==> src/rtl/stack_queue_engine.sv <==
// Single-memory buffer whose ordering (FIFO or LIFO) is selected at run time while empty.
// Occupancy, almost-full and sticky overflow/underflow are decoded from registered state only.
module stack_queue_engine #(
   parameter int DinLENGTH = 32,
   parameter int DEPTH     = 16,
   parameter int AF_LEVEL  = DEPTH - 2,
   localparam int CW       = $clog2(DEPTH + 1)
) (
   input  logic                 clk,
   input  logic                 reset,
   input  logic                 mode_req,
   input  logic                 push,
   input  logic [DinLENGTH-1:0] din,
   input  logic                 pop,
   input  logic                 flush,
   output logic [DinLENGTH-1:0] dout,
   output logic                 dout_valid,
   output logic                 mode,
   output logic [CW-1:0]        count,
   output logic                 full,
   output logic                 empty,
   output logic                 almost_full,
   output logic                 overflow,
   output logic                 underflow
);

   localparam int AW = $clog2(DEPTH);

   typedef enum logic {
      MODE_FIFO = 1'b0,
      MODE_LIFO = 1'b1
   } mode_e;

   logic [DinLENGTH-1:0] mem_q [DEPTH];
   logic [AW-1:0]        wp_q, wp_d;
   logic [AW-1:0]        rp_q, rp_d;
   logic [CW-1:0]        count_q, count_d;
   logic [DinLENGTH-1:0] dout_q, dout_d;
   logic                 dout_valid_q, dout_valid_d;
   mode_e                mode_q, mode_d;
   logic                 overflow_q, overflow_d;
   logic                 underflow_q, underflow_d;

   logic                 is_empty, is_full;
   logic                 pop_acc, push_acc;
   logic [AW-1:0]        top_idx;
   logic                 mem_we;
   logic [AW-1:0]        mem_waddr;

   assign is_empty = (count_q == '0);
   assign is_full  = (count_q == CW'(DEPTH));
   assign pop_acc  = pop && !is_empty;
   // A full buffer still takes a push when a pop frees a slot on the same edge.
   assign push_acc = push && (!is_full || pop_acc);
   assign top_idx  = AW'(count_q - CW'(1));

   always_comb begin
      wp_d         = wp_q;
      rp_d         = rp_q;
      count_d      = count_q;
      dout_d       = dout_q;
      dout_valid_d = 1'b0;
      mode_d       = mode_q;
      overflow_d   = overflow_q;
      underflow_d  = underflow_q;
      mem_we       = 1'b0;
      mem_waddr    = wp_q;

      if (flush) begin
         wp_d        = '0;
         rp_d        = '0;
         count_d     = '0;
         overflow_d  = 1'b0;
         underflow_d = 1'b0;
      end else begin
         // Re-home both pointers on an ordering change so the next FIFO use starts aligned.
         if (is_empty && !push) begin
            mode_d = mode_e'(mode_req);
            if (mode_e'(mode_req) != mode_q) begin
               wp_d = '0;
               rp_d = '0;
            end
         end

         dout_valid_d = pop_acc;
         if (pop && !pop_acc) underflow_d = 1'b1;
         if (push && !push_acc) overflow_d = 1'b1;

         if (mode_q == MODE_FIFO) begin
            if (push_acc) begin
               mem_we    = 1'b1;
               mem_waddr = wp_q;
               wp_d      = wp_q + AW'(1);
            end
            if (pop_acc) begin
               dout_d = mem_q[rp_q];
               rp_d   = rp_q + AW'(1);
            end
         end else begin
            if (pop_acc) dout_d = mem_q[top_idx];
            // Push alongside a pop overwrites the top just read (replace-top).
            if (push_acc) begin
               mem_we    = 1'b1;
               mem_waddr = pop_acc ? top_idx : count_q[AW-1:0];
            end
         end

         if (push_acc && !pop_acc)      count_d = count_q + CW'(1);
         else if (pop_acc && !push_acc) count_d = count_q - CW'(1);

         if (mode_q == MODE_LIFO) wp_d = count_d[AW-1:0];
      end
   end

   always_ff @(posedge clk) begin
      if (reset) begin
         wp_q         <= '0;
         rp_q         <= '0;
         count_q      <= '0;
         dout_q       <= '0;
         dout_valid_q <= 1'b0;
         mode_q       <= MODE_FIFO;
         overflow_q   <= 1'b0;
         underflow_q  <= 1'b0;
      end else begin
         wp_q         <= wp_d;
         rp_q         <= rp_d;
         count_q      <= count_d;
         dout_q       <= dout_d;
         dout_valid_q <= dout_valid_d;
         mode_q       <= mode_d;
         overflow_q   <= overflow_d;
         underflow_q  <= underflow_d;
      end
   end

   // Storage is never cleared; only the write is suppressed during reset.
   always_ff @(posedge clk) begin
      if (mem_we && !reset) mem_q[mem_waddr] <= din;
   end

   assign dout        = dout_q;
   assign dout_valid  = dout_valid_q;
   assign mode        = mode_q;
   assign count       = count_q;
   assign full        = is_full;
   assign empty       = is_empty;
   assign almost_full = (count_q >= CW'(AF_LEVEL));
   assign overflow    = overflow_q;
   assign underflow   = underflow_q;

endmodule

==> config.mk <==
export PLATFORM = ihp-sg13g2
export DESIGN_NAME = stack_queue_engine
export DESIGN_NICKNAME = d
export VERILOG_FILES = /design/src/rtl/stack_queue_engine.sv
export SDC_FILE = /design/constraint.sdc
export NUM_CORES = 1
export LEC_CHECK = 0
export BUFFER_PORTS_ARGS = -buffer_cell sg13g2_buf_1
export CAP_MARGIN = 30
export CORE_AREA = 24 24 365 368
export CTS_CLUSTER_SIZE = 8
export DETAILED_ROUTE_END_ITERATION = 8
export DIE_AREA = 0 0 389 392
export PLACE_DENSITY = 0.7
export SYNTH_ARGS = -nofsm -noshare
export SYNTH_HDL_FRONTEND = slang
export SYNTH_SLANG_ARGS = --single-unit
==> constraint.sdc <==
create_clock -name clk -period 1.49 [get_ports clk]
set_input_delay 0.0745 -clock clk [delete_from_list [all_inputs] [get_ports clk]]
set_output_delay 0.0745 -clock clk [all_outputs]
set_load 0.005 [all_outputs]
# After elaboration in Yosys (flattened, before gate mapping)

Memory sizes are Yosys's and may differ from the RTL's. A register that Yosys moved wholly into a read port is not among the register bits.
Index checks and enable logic that the tools add are counted.

Flip-flop bits (word level): 49
RAM bits: 512
Input port bits: 38
Output and inout bits: 44
Word-level logic and storage cells: 63
Memories kept: 1

Memories:

| name  | depth | width | rd ports | clocked after Yosys merged registers in | wr ports | RTL line | RTL |
|---|---|---|---|---|---|---|---|
| mem_q | 16    | 32    | 2        | 1                                       | 1        | 34       | `logic [DinLENGTH-1:0] mem_q [DEPTH];` |

$add $sub $neg: 4
Magnitude comparators: 1
Eq/ne operators: 2
Mux-type cells: 22
Bitwise logic cells: 1
Reductions and logical operators: 23

Operator list:

| kind                                                                   | count |
|---|---|
| 32-bit 2-to-1 mux                                                      | 3 |
| 4-bit 2-to-1 mux                                                       | 13 |
| 5-bit 2-to-1 mux                                                       | 2 |
| 4-bit by 1-bit adder with 4-bit output (second input constant)         | 2 |
| 1-bit logical AND                                                      | 8 |
| 1-bit logical NOT                                                      | 6 |
| 2-bit AND reduction                                                    | 3 |
| 3-bit nonzero test                                                     | 2 |
| 5-bit by 1-bit adder with 5-bit output (second input constant)         | 1 |
| 5-bit equality test (second input constant)                            | 1 |
| 5-bit by 4-bit >= comparator with 1-bit output (second input constant) | 1 |
| 5-bit logical NOT                                                      | 1 |
| 5-bit by 1-bit subtractor with 5-bit output (second input constant)    | 1 |
| 1-bit 2-to-1 mux                                                       | 4 |
| 2-bit nonzero test                                                     | 1 |
| 2-bit OR reduction                                                     | 1 |
| 1-bit logical OR                                                       | 1 |
| 1-bit inequality test                                                  | 1 |
| 1-bit inverter                                                         | 1 |

# Logic depth before layout (Yosys ltp)

Gate-level depths: netlist of run 1.

Depth in word-level cells: 10
Mapped depth: 12
Gate-level depth less buffers: 6

# Worst setup path after synthesis of run 1

No wires, ideal clock.

Path type: reg-to-reg
From: register count_q[0] (netlist: count[0])
To: memory mem_q[3][10]
Setup time: 122 ps
Arrival time: 1449 ps
Data required time: 1368 ps
Path slack: -81 ps
Stages on the path, launching flop included: 13
Path buffers: 6
Period minus slack after synthesis: 1571 ps
Cell sequence: dfrbpq_1 buf_16 nor4_2 a21o_2 buf_8 nor2_2 mux2_1 buf_4 buf_8 nor3_2 buf_8 buf_16 mux2_1

Cells in the longest elaborated chain, start to end: 10
Elaborated cells on any way between the ends: 17
Those cells by class: add/sub: 1; eq/ne: 1; mux: 8; reduce/logical: 7

Ends and longest elaborated chain:

| what                                                                                 | RTL line | RTL |
|---|---|---|
| start, declared                                                                      | 37       | `logic [CW-1:0] count_q, count_d;` |
| start signal, assigned                                                               | 128      | `count_q <= count_d;` |
| branches (longest 10 deep; another with 5-bit by 1-bit subtractor with 5-bit output) | -        |  |
| end, declared                                                                        | 34       |  |

Parallel ways; which one is timed is not known.

# Worst setup path after layout of run 1

From: register count_q[0] (netlist: count[0])
To: memory mem_q[2][30]

Same word-level chain as after synthesis.

==> results of run 1 <==
## where the power goes
| group | switching [uW] | total, uW | internal (uW) |
|---|---|---|---|
| clock network | 4840 | 14400 | 9540 |
| registers | 324 | 21400 | 21100 |
| logic | 1130 | 2480 | 1350 |
## registers in the layout, summed over array words and instances, names as in the netlist
register	flops
wp_q	4
overflow	1
rp_q	4
mode	1
underflow	1
dout_valid	1
dout	32
mem_q	512
count	5
## routing by layer
| metal | routed length (um) | global-route usage (%) | vias to the layer above |
|---|---|---|---|
| Metal1 | - | - | 11600 |
| Metal2 | 71600 | 28.8 | 11700 |
| Metal3 | 64500 | 19.5 | 1294 |
| Metal4 | 10200 | 0.928 | 25 |
| Metal5 | 289 | 0.0353 | - |
## what timing repair did
action,4_1_cts,5_1_grt
setup buffers,49,48
hold buffers,28,0
endpoints found under the hold margin,67,0
pin swaps,32,89
resized for setup,168,167
setup endpoints to repair,553,554
## stage by stage
stage | util (%) | hold WS, ns | cell area (sq um)
2_1_floorplan | - | 0.230 | 61900
3_3_place_gp | 56.0 | 0.272 | 64900
3_5_place_dp | 56.0 | 0.289 | 65000
4_1_cts | 61.9 | 0.0286 | 71700
5_1_grt | 63.5 | 0.0435 | 73600
6_report | 63.5 | 0.0747 | 73600
## synthesized netlist by cell type, drive strengths merged
cell type  number  area (sq um)
mux2          612         11100
a21oi          76           700
xnor2           7           102
nand3          65           590
or3             5          63.5
or2            20           181
a21o           26           334
mux4          173          6590
inv            40           220
nand4           5          54.4
a221oi         50           726
o21ai         148          1340
dfrbpq        561         27500
buf           302          4310
and3            5          63.5
nor2b          21           191
nand3b          6          76.2
nand2b         61           559
or4             1          14.5
xor2            1          14.5
tiehi           1          7.26
nor4            8           109
a22oi          83           900
nand2          92           668
nor2           79           588
and4            3          43.5
nor3           37           415
and2           26           236
## layout make-up
class,count,area [sq um]
sequential,561,27500
clock buffer,98,4450
fill,5145,42300
multi-input combinational,1610,25800
tie,561,4070
inverter,40,229
clock inverter,1,5.44
timing repair buffer,750,11500
## worst paths after layout
| kind | start | slack [ns] | cells after the start | to |
|---|---|---|---|---|
| setup / recovery | count[0]$_SDFF_PP0_ | -0.31 | 11 | mem_q[2][30]$_DFFE_PP_ |
| hold / removal | din[28] | 0.07 | 2 | mem_q[9][28]$_DFFE_PP_ |
| setup reg to reg | count[0]$_SDFF_PP0_ | -0.31 | 11 | mem_q[2][30]$_DFFE_PP_ |
| hold reg to reg | dout[23]$_SDFFE_PP0P_ | 0.29 | 2 | dout[23]$_SDFFE_PP0P_ |
## cells in the final DEF, fill, tap and decap left out, types with 35 or more instances in the layout
cell type | netlist | final
a21oi_1 | 74 | 70
a221oi_1 | 50 | 50
a22oi_1 | 83 | 83
buf_1 | 124 | 325
buf_16 | 31 | 178
buf_2 | 81 | 129
buf_4 | 32 | 59
buf_8 | 34 | 129
dfrbpq_1 | 561 | 556
inv_1 | 39 | 35
mux2_1 | 612 | 609
mux4_1 | 173 | 173
nand2_1 | 92 | 86
nand2b_1 | 60 | 60
nand3_1 | 65 | 65
nor2_1 | 75 | 70
o21ai_1 | 148 | 148
tiehi | 1 | 561
## logic make-up (layout without fill, tap and decap cells)
family	after synthesis	count (layout)	share of synthesized area, %
mux	785	785	30.7
flops	561	561	47.6
simple gates	434	434	6.68
compound gates	383	383	6.94
buf+inv	342	889	7.85
xor+xnor	8	8	0.201
other cells	1	561	0.0126
==> impl_results.md, run 1 <==
- Total Routed Length: 147 mm
- H-tree depth reported by CTS: 4
- Pins over their fanout limit: 1
- Number of setup violations in the final report: 544
- Die outline area: 0.152 sq mm
- Number of primary I/O pins: 82
- Routed len/inst: 40.5 um
- Clk sinks: 561
- Kind of path behind the tightest hold check: in2reg
- Clock root buffer: buf_16
- CTS Buf Count: 88
- Headroom to the max-slew limit: 86.8%
- Antenna Nets Post-Route: 0
- Number of cells after detailed placement: 3404
- Total number of vias: 24600
- Iteration-0 DRC count of the detailed router: 1694
- Synth-to-Final Area Change: 27.6%
- First-pass detailed-route iteration total: 5
- Placed wire-length estimate after detailed placement: 109 mm
- Setup crit start kind: register
- Leakage power: 3.31 uW
- Antenna violations before repair: 0
- Worst EP required: 1.71 ns
- Setup WS post-layout: -0.311 ns
- Netlist area before placement: 0.0577 sq mm
- Initial Util: 49.8%
- Placer's final routability congestion estimate: 0.511
- Number of standard cells in the layout, taps in and fillers out: 3621
- All-layer global routing usage: 12.1%
- Insertion delay of the later-clocked pin in the worst-skew pair: 0.35 ns
- Final global-route overflow total: 0
- Drt drc: 0
- Sequential fraction of the synthesis area: 47.6%
- Total design power: 38300 uW
- Buffers on Ports: 81
- Power per cell area: 520 mW/mm^2
- Minimum clock period after layout: 1.80 ns
- Net total in the final layout: 3650
- Die extent in y: 392 um
- Die Width: 389 um
- Pin count of the biggest net entering global routing: 17
- Number of global-route vias before repair: 24600
- Buffer depth of the longest clock path: 3
- Worst EP arrival: 2.03 ns
- Post-placement worst setup slack: -0.283 ns
- Total Neg Setup Slack: -114.67 ns
- Startpoint-to-endpoint class of the critical path: reg2reg
- Synth warn: 1
- Critical Path End Type: register
- Core Region: 0.116 sq mm
- CP max-delay cell: dfrbpq_2
- Distinct cells, synth: 39
- Delay contributed by the slowest stage of the critical path: 0.22 ns
- Actual transition at the worst max-transition pin: 0.331 ns
- Maximum fanout along the worst path: 8
- Syn_area_per_cell: 22.9 sq um
- Ordered list of cells on the worst path: buf_1 -> nor4_2 -> a21o_2 -> nor2_2 -> buf_1 -> mux2_2 -> buf_8 -> nor3_2 -> buf_8 -> buf_16 -> mux2_1
- Worst Clk Skew: 0.00919 ns
- Number of violations of the max-capacitance limit: 0
- Number of rows created at floorplan: 90
- CTS tree: built
- Share of layout cells above drive strength 1: 15.6%
- Maximum VDD drop: 15200 uV
- CTS clock-pin slew for the worst setup and hold paths: 0.03 ns
- Inserted Diodes: 0
- Tapcells inserted: 0
- Max Clk Rate: 0.555 GHz
- #FFs+latches synth: 561
- Failing checks: fanout limit, setup timing
- Critical path buffer and inverter count: 5
- Result of the run: finished, violations left
- Count of endpoints failing hold in the final timing report: 0
- CP delay by family, top: buffers and inverters
- Cell count after synthesis: 2514
- Setup repair after global routing missed its margin: yes
- Wire length of the first global-routing pass: 209 mm
- Fraction of the cycle the final worst path needs: 121%
- Final Slew Violations: 0
- Routed via count divided by cell count: 6.80
Note: power is estimated with default switching activity, not from simulation.
==> inputs of run 2 (changes only) <==
Settings changed: CORE_AREA 24 24 365 368 to 24 24 431 313, DIE_AREA 0 0 389 392 to 0 0 455 337, PLACE_DENSITY 0.7 to not set, PLACE_DENSITY_LB_ADDON set to 0.2.
==> run 2 against run 1 <==
Net effect:
- the run still ends with fanout limit, setup timing unresolved
- hold slack better by 0.0037 ns
- critical path depth increased by 1
- fmax is 3.9% lower
- clock power about the same
- non-clock buffer count is 24 higher
- total power increased by 0.47%
- via count is 0.66% lower
- global-route usage rose by 0.13 points
- setup slack got worse by 0.073 ns
- utilization grew 1.9 points
- first-iteration DRC count fell by 7.1%
- critical path type unchanged
- largest power group unchanged
==> impl_results.md, run 2 (same netlist as run 1, synthesis figures left out) <==
- Reg with most FFs: mem_q
- Routed via count divided by cell count: 6.71 (-1.3%)
- CTS tree: built
- Buffer depth of the longest clock path: 3 (unchanged)
- Setup WS post-layout: -0.384 ns (-0.0731 ns)
- Pin count of the biggest net entering global routing: 17 (unchanged)
- Initial Util: 50.0% (+0.29 points)
- CTS Buf Count: 88 (unchanged)
- Critical Path End Type: register
- Total number of vias: 24500 (-0.66%)
- Clk sinks: 561 (unchanged)
- Routed len/inst: 41.6 um (+2.7%)
- Worst Clk Skew: 0.00987 ns (+0.000676 ns)
- Maximum fanout along the worst path: 6 (-2)
- Number of global-route vias before repair: 24800 (+1.1%)
- Setup repair after global routing missed its margin: yes
- Number of violations of the max-capacitance limit: 0 (unchanged)
- Number of cells after detailed placement: 3390 (-0.41%)
- Part of the total power dissipated in sequential elements: 55.7% (-0.3 points)
- Total Routed Length: 152 mm (+3.4%)
- Total design power: 38500 uW (+0.47%)
- Placer's final routability congestion estimate: 0.504 (-1.3%)
- Setup crit start kind: register
- Clock root buffer: buf_16
- Share of layout cells above drive strength 1: 17.2% (+1.6 points)
- Maximum VDD drop: 13500 uV (-12%)
- Buffers on Ports: 81 (unchanged)
- Die Width: 455 um (+17%)
- Switching fraction of total power: 16.6% (+0.15 points)
- Synth-to-Final Area Change: 30.6%
- Die outline area: 0.153 sq mm (+0.56%)
- Kind of path behind the tightest hold check: in2reg
- Area of the multi-input gates: 0.0261 sq mm (+0.92%)
- Psw: 6390 uW (+1.4%)
- Fraction of the cycle the final worst path needs: 126% (+4.9 points)
- Drt drc: 0 (unchanged)
- Startpoint-to-endpoint class of the critical path: reg2reg
- Number of standard cells in the layout, taps in and fillers out: 3645 (+0.66%)
- Clock network fraction of total power: 37.5% (about the same)
- Tapcells inserted: 0 (unchanged)
- Logic gate share of total power: 6.8% (+0.3 points)
- Inserted Diodes: 0 (unchanged)
- Number of rows created at floorplan: 75 (-17%)
- All-layer global routing usage: 12.2% (+0.13 points)
- Max Clk Rate: 0.534 GHz (-3.9%)
- Failing checks: fanout limit, setup timing
- Antenna Nets Post-Route: 0 (unchanged)
- Final global-route overflow total: 0 (unchanged)
- Final Slew Violations: 0 (unchanged)
- Insertion delay of the later-clocked pin in the worst-skew pair: 0.34 ns (about the same)
- CTS clock-pin slew for the worst setup and hold paths: 0.02 ns (about the same)
- Worst EP arrival: 2.09 ns (+0.06 ns)
- Antenna violations before repair: 0 (unchanged)
- Net total in the final layout: 3674 (+0.66%)
- Power per cell area: 511 mW/mm^2 (-1.8%)
- Max reg flops: 512 (unchanged)
- Minimum clock period after layout: 1.87 ns (+0.0731 ns)
- First-pass detailed-route iteration total: 4 (-1)
- FF/Latch Area: 0.0275 sq mm (unchanged)
- Iteration-0 DRC count of the detailed router: 1573 (-7.1%)
- Number of primary I/O pins: 82 (unchanged)
- Most frequent cells in the layout: mux2_1, tiehi, dfrbpq_1
- Wire length of the first global-routing pass: 211 mm (+1.2%)
- Placed wire-length estimate after detailed placement: 111 mm (+0.98%)
- Number of setup violations in the final report: 556 (+2.2%)
- Count of endpoints failing hold in the final timing report: 0 (unchanged)
- Filler instances: 4978 (-3.2%)
- Internal power summed over all cells: 32100 uW (+0.28%)
- Commonest non-fill, non-tap cell in the layout: mux2_1
- Actual transition at the worst max-transition pin: 0.481 ns (+0.150 ns)
- Headroom to the max-slew limit: 80.8% (-6.0 points)
- Die extent in y: 337 um (-14%)
- Leakage power: 3.21 uW (-3.0%)
- Result of the run: finished, violations left
- Utilization after layout: 65.3% (+1.9 points)
- H-tree depth reported by CTS: 4 (unchanged)
- Core Region: 0.115 sq mm (-0.59%)
- Worst EP required: 1.70 ns (about the same)
- Pins over their fanout limit: 1 (unchanged)
run 2: changes by cell type in the layout (fill, tap and decap cells not counted), moves of 14 or more:
cell,previous run,this run
nor2_1,70,54
buf_1,325,340
buf_16,178,215
nor2_2,9,25
buf_2,129,115
run 2: path summary, 6_finish.rpt:
kind / start / to / slack [ns] / cells past startpoint
hold reg to reg: underflow$_SDFFE_PP0P_ / underflow$_SDFFE_PP0P_ / 0.28 / 2
setup reg to reg: count[0]$_SDFF_PP0_ / mem_q[8][25]$_DFFE_PP_ / -0.38 / 12
setup / recovery: count[0]$_SDFF_PP0_ / mem_q[8][25]$_DFFE_PP_ / -0.38 / 12
hold / removal: din[2] / mem_q[7][2]$_DFFE_PP_ / 0.08 / 2
run 2: area by class of cell:
class,count,share of cell area [%]
tie,561,5.41
multi-input combinational,1610,34.6
inverter,40,0.316
timing repair buffer,774,17.2
clock inverter,1,0.00723
clock buffer,98,5.90
sequential,561,36.5
run 2: repair_timing:
item	in CTS	in global routing
pin swaps	34	140
resized for setup	256	277
endpoints found under the setup margin	548	554
hold buffers	24	0
setup buffers	72	99
endpoints found under the hold margin	54	0
run 2: power by group through the flow:
stage / Combinational (uW) / Sequential (uW) / Clock [uW]
after floorplan: 1620 / 21400 / 0
after global placement: 2130 / 21600 / 0
after detailed placement: 2160 / 21600 / 0
after CTS: 2300 / 21400 / 14400
after global routing: 2800 / 21500 / 14900
final: 2630 / 21400 / 14400
run 2: worst max-delay path, stage by stage (launching register included):
cell and delay (ns):
dfrbpq_2 0.21, buf_1 0.09, nor3_2 0.13, nand4_1 0.19, nand3_1 0.20, buf_1 0.14
nand3_1 0.12, buf_4 0.11, nor3_2 0.11, buf_8 0.14, buf_16 0.09, buf_16 0.07
mux2_1 0.15
run 2: per-layer routing:
metal,vias to the layer above,wire length [um],track usage [%]
Metal2,11800,69300,26.7
Metal4,33,8200,0.423
Metal1,11600,-,-
Metal3,1063,73800,22.0
Metal5,-,334,0.0416
run 2: stage by stage:
stage	area, sq um	setup TNS [ns]	worst slack, ns	hold slack [ns]
2_1_floorplan	61900	-5.64	-0.0392	0.230
3_3_place_gp	64600	-54.91	-0.360	0.272
3_5_place_dp	64600	-73.52	-0.347	0.275
4_1_cts	72400	-67.90	-0.198	0.00105
5_1_grt	75300	-172.36	-0.450	0.0160
6_report	75300	-122.31	-0.384	0.0783
==> inputs of run 3 (changes only) <==
--- a/constraint.sdc
+++ b/constraint.sdc
@@ -3,2 +3,2 @@
 set_output_delay 0.0745 -clock clk [all_outputs]
-set_load 0.005 [all_outputs]
+set_load 0.02 [all_outputs]
==> run 3 against run 2 <==
Net effect:
- the flow still finishes with violations (fanout limit, setup timing)
- first-iteration DRC count shrank 10%
- hold slack gained 0.010 ns
- utilization shrank 0.77 points
- critical path type unchanged
- critical endpoint is now mem_q[14][3]$_DFFE_PP_
- largest power group unchanged
==> impl_results.md, run 3 (same netlist as run 1, synthesis figures left out) <==
- Total Routed Length: 150 mm (-1.0%)
- Logic gate share of total power: 6.7% (about the same)
- Antenna violations before repair: 0 (unchanged)
- CTS tree: built
- Routed len/inst: 41.3 um (-0.65%)
- Failing checks: fanout limit, setup timing
- All-layer global routing usage: 12.3% (+0.078 points)
- Pin count of the biggest net entering global routing: 17 (unchanged)
- CTS Buf Count: 88 (unchanged)
- First-pass detailed-route iteration total: 5 (+1)
- FF/Latch Area: 0.0275 sq mm (unchanged)
- Routed length on Metal3: 73.4 mm (-0.51%)
- Setup repair after global routing missed its margin: yes
- Clock root buffer: buf_16
- Area of the multi-input gates: 0.0259 sq mm (-0.68%)
- Initial Util: 50.0% (unchanged)
- Actual transition at the worst max-transition pin: 0.436 ns (-0.0446 ns)
- Reg with most FFs: mem_q
- Iteration-0 DRC count of the detailed router: 1411 (-10%)
- Wire length of the first global-routing pass: 213 mm (+0.62%)
- Worst EP required: 1.70 ns (about the same)
- Delay contributed by the slowest stage of the critical path: 0.24 ns (+0.03 ns)
- Headroom to the max-slew limit: 82.6% (+1.8 points)
- CP max-delay cell: nand3_1
- Total Neg Setup Slack: -104.73 ns (+17.58 ns)
- Worst EP arrival: 2.04 ns (-0.05 ns)
- Number of violations of the max-capacitance limit: 0 (unchanged)
- Net total in the final layout: 3661 (-0.35%)
- Result of the run: finished, violations left
- Total number of vias: 24200 (-0.97%)
- Share of layout cells above drive strength 1: 15.6% (-1.6 points)
- Leakage power: 3.23 uW (+0.46%)
- Switching fraction of total power: 16.6% (-0.040 points)
- Die extent in y: 337 um (unchanged)
- Antenna Nets Post-Route: 0 (unchanged)
- Startpoint-to-endpoint class of the critical path: reg2reg
- Buffers on Ports: 81 (unchanged)
- Final global-route overflow total: 0 (unchanged)
- Placed wire-length estimate after detailed placement: 112 mm (+1.6%)
- H-tree depth reported by CTS: 4 (unchanged)
- Die outline area: 0.153 sq mm (unchanged)
- Post-route Metal2 wirelength: 70.1 mm (+1.1%)
- Uppermost metal layer occupied by signal nets: Metal5
- Utilization after layout: 64.6% (-0.77 points)
- Part of the total power dissipated in sequential elements: 55.8% (about the same)
- Maximum fanout along the worst path: 5 (-1)
- Total design power: 38400 uW (-0.24%)
- Number of standard cells in the layout, taps in and fillers out: 3632 (-0.36%)
- Fraction of the cycle the final worst path needs: 123% (-3.3 points)
- Pins over their fanout limit: 1 (unchanged)
- Worst Clk Skew: 0.0106 ns (+0.000747 ns)
- Critical Path End Type: register
- Maximum VDD drop: 16000 uV (+19%)
- Metal4 wirelength from detailed routing: 6.42 mm (-22%)
- Clk sinks: 561 (unchanged)
- Clock network fraction of total power: 37.5% (about the same)
- Number of global-route vias before repair: 25000 (+0.59%)
- Commonest non-fill, non-tap cell in the layout: mux2_1
- Number of setup violations in the final report: 545 (-2.0%)
- Count of endpoints failing hold in the final timing report: 0 (unchanged)
- Number of cells after detailed placement: 3418 (+0.83%)
- Max Clk Rate: 0.548 GHz (+2.7%)
- Psw: 6360 uW (-0.49%)
- Placer's final routability congestion estimate: 0.512 (+1.5%)
- Max reg flops: 512 (unchanged)
- Filler instances: 5125 (+3.0%)
- Synth-to-Final Area Change: 29.0%
- Final Slew Violations: 0 (unchanged)
- Buffer depth of the longest clock path: 3 (unchanged)
- Minimum clock period after layout: 1.83 ns (-0.0487 ns)
- Ordered list of cells on the worst path: buf_2 -> nor4_2 -> o21ai_1 -> a21o_2 -> buf_2 -> nor3_2 -> nand3_1 -> buf_8 -> buf_4 -> mux2_1
- Launching instance or port of the critical path: count[2]$_SDFF_PP0_
- Setup WS post-layout: -0.336 ns (+0.0487 ns)
- Setup crit start kind: register
- Tapcells inserted: 0 (unchanged)
- Number of rows created at floorplan: 75 (unchanged)
- Power per cell area: 516 mW/mm^2 (+0.94%)
- Internal power summed over all cells: 32000 uW (-0.20%)
- Drt drc: 0 (unchanged)
- CTS clock-pin slew for the worst setup and hold paths: 0.02 ns (about the same)
- Number of primary I/O pins: 82 (unchanged)
- Die Width: 455 um (unchanged)
- Routed via count divided by cell count: 6.67 (-0.61%)
- Insertion delay of the later-clocked pin in the worst-skew pair: 0.33 ns (about the same)
- Kind of path behind the tightest hold check: in2reg
- FF-to-FF Start: count[2]$_SDFF_PP0_
- Most common cell on crit path: buf_2
- Inserted Diodes: 0 (unchanged)
- Most frequent cells in the layout: mux2_1, tiehi, dfrbpq_1
- Core Region: 0.115 sq mm (unchanged)
- Source of the worst hold timing path: mode_req
==> run 3: per-stage QoR <==
step | setup WS [ns] | hold WS, ns | instance area (sq um)
after CTS | -0.166 | 0.0109 | 72200
final | -0.336 | 0.0883 | 74400
after global routing | -0.396 | 0.0248 | 74400
after global placement | -0.270 | 0.270 | 65000
after detailed placement | -0.278 | 0.277 | 65000
after floorplan | -0.0701 | 0.240 | 62200
==> run 3: worst paths after layout <==
check / slack [ns] / end / cells after the start
setup / recovery: -0.34 / mem_q[14][3]$_DFFE_PP_ / 10
hold / removal: 0.09 / mode$_SDFFE_PP0P_ / 4
setup reg to reg: -0.34 / mem_q[14][3]$_DFFE_PP_ / 10
hold reg to reg: 0.28 / overflow$_SDFFE_PP0P_ / 2
==> run 3: final cells by class <==
class                           count  area share, %
Clock buffer                       98           5.97
Sequential cell                   561           36.9
Tie cell                          561           5.47
Inverter                           40          0.310
Clock inverter                      1        0.00731
Multi-Input combinational cell   1610           34.8
Timing Repair Buffer              761           16.5
==> run 3: what timing repair did <==
item	in CTS	in global routing
setup buffers	44	64
pin swaps	36	98
setup endpoints to repair	552	556
gates resized for setup	211	181
endpoints found under the hold margin	45	0
gates cloned	0	0
hold buffers	25	0
==> run 3: metal layers <==
layer | up-vias | track usage (%)
Metal1 | 11600 | -
Metal2 | 11700 | 27.1
Metal3 | 915 | 22.0
Metal4 | 16 | 0.464
Metal5 | - | 0
==> run 3: critical path: cells and delay by family, from the launching register on <==
| kind | cells | cell delay (ns) |
|---|---|---|
| and+or+nand+nor | 3 | 0.55 |
| DFF | 1 | 0.21 |
| muxes | 1 | 0.14 |
| AOI/OAI and AO/OA | 2 | 0.33 |
| buffers and inverters | 4 | 0.47 |
==> run 3: power by group through the flow <==
| stage | Combinational, uW | Sequential, uW | Clock (uW) |
|---|---|---|---|
| final | 2560 | 21400 | 14400 |
| after global routing | 2730 | 21500 | 15000 |
| after CTS | 2320 | 21400 | 14400 |
| after detailed placement | 2210 | 21600 | 0 |
| after global placement | 2170 | 21600 | 0 |
| after floorplan | 1630 | 21500 | 0 |
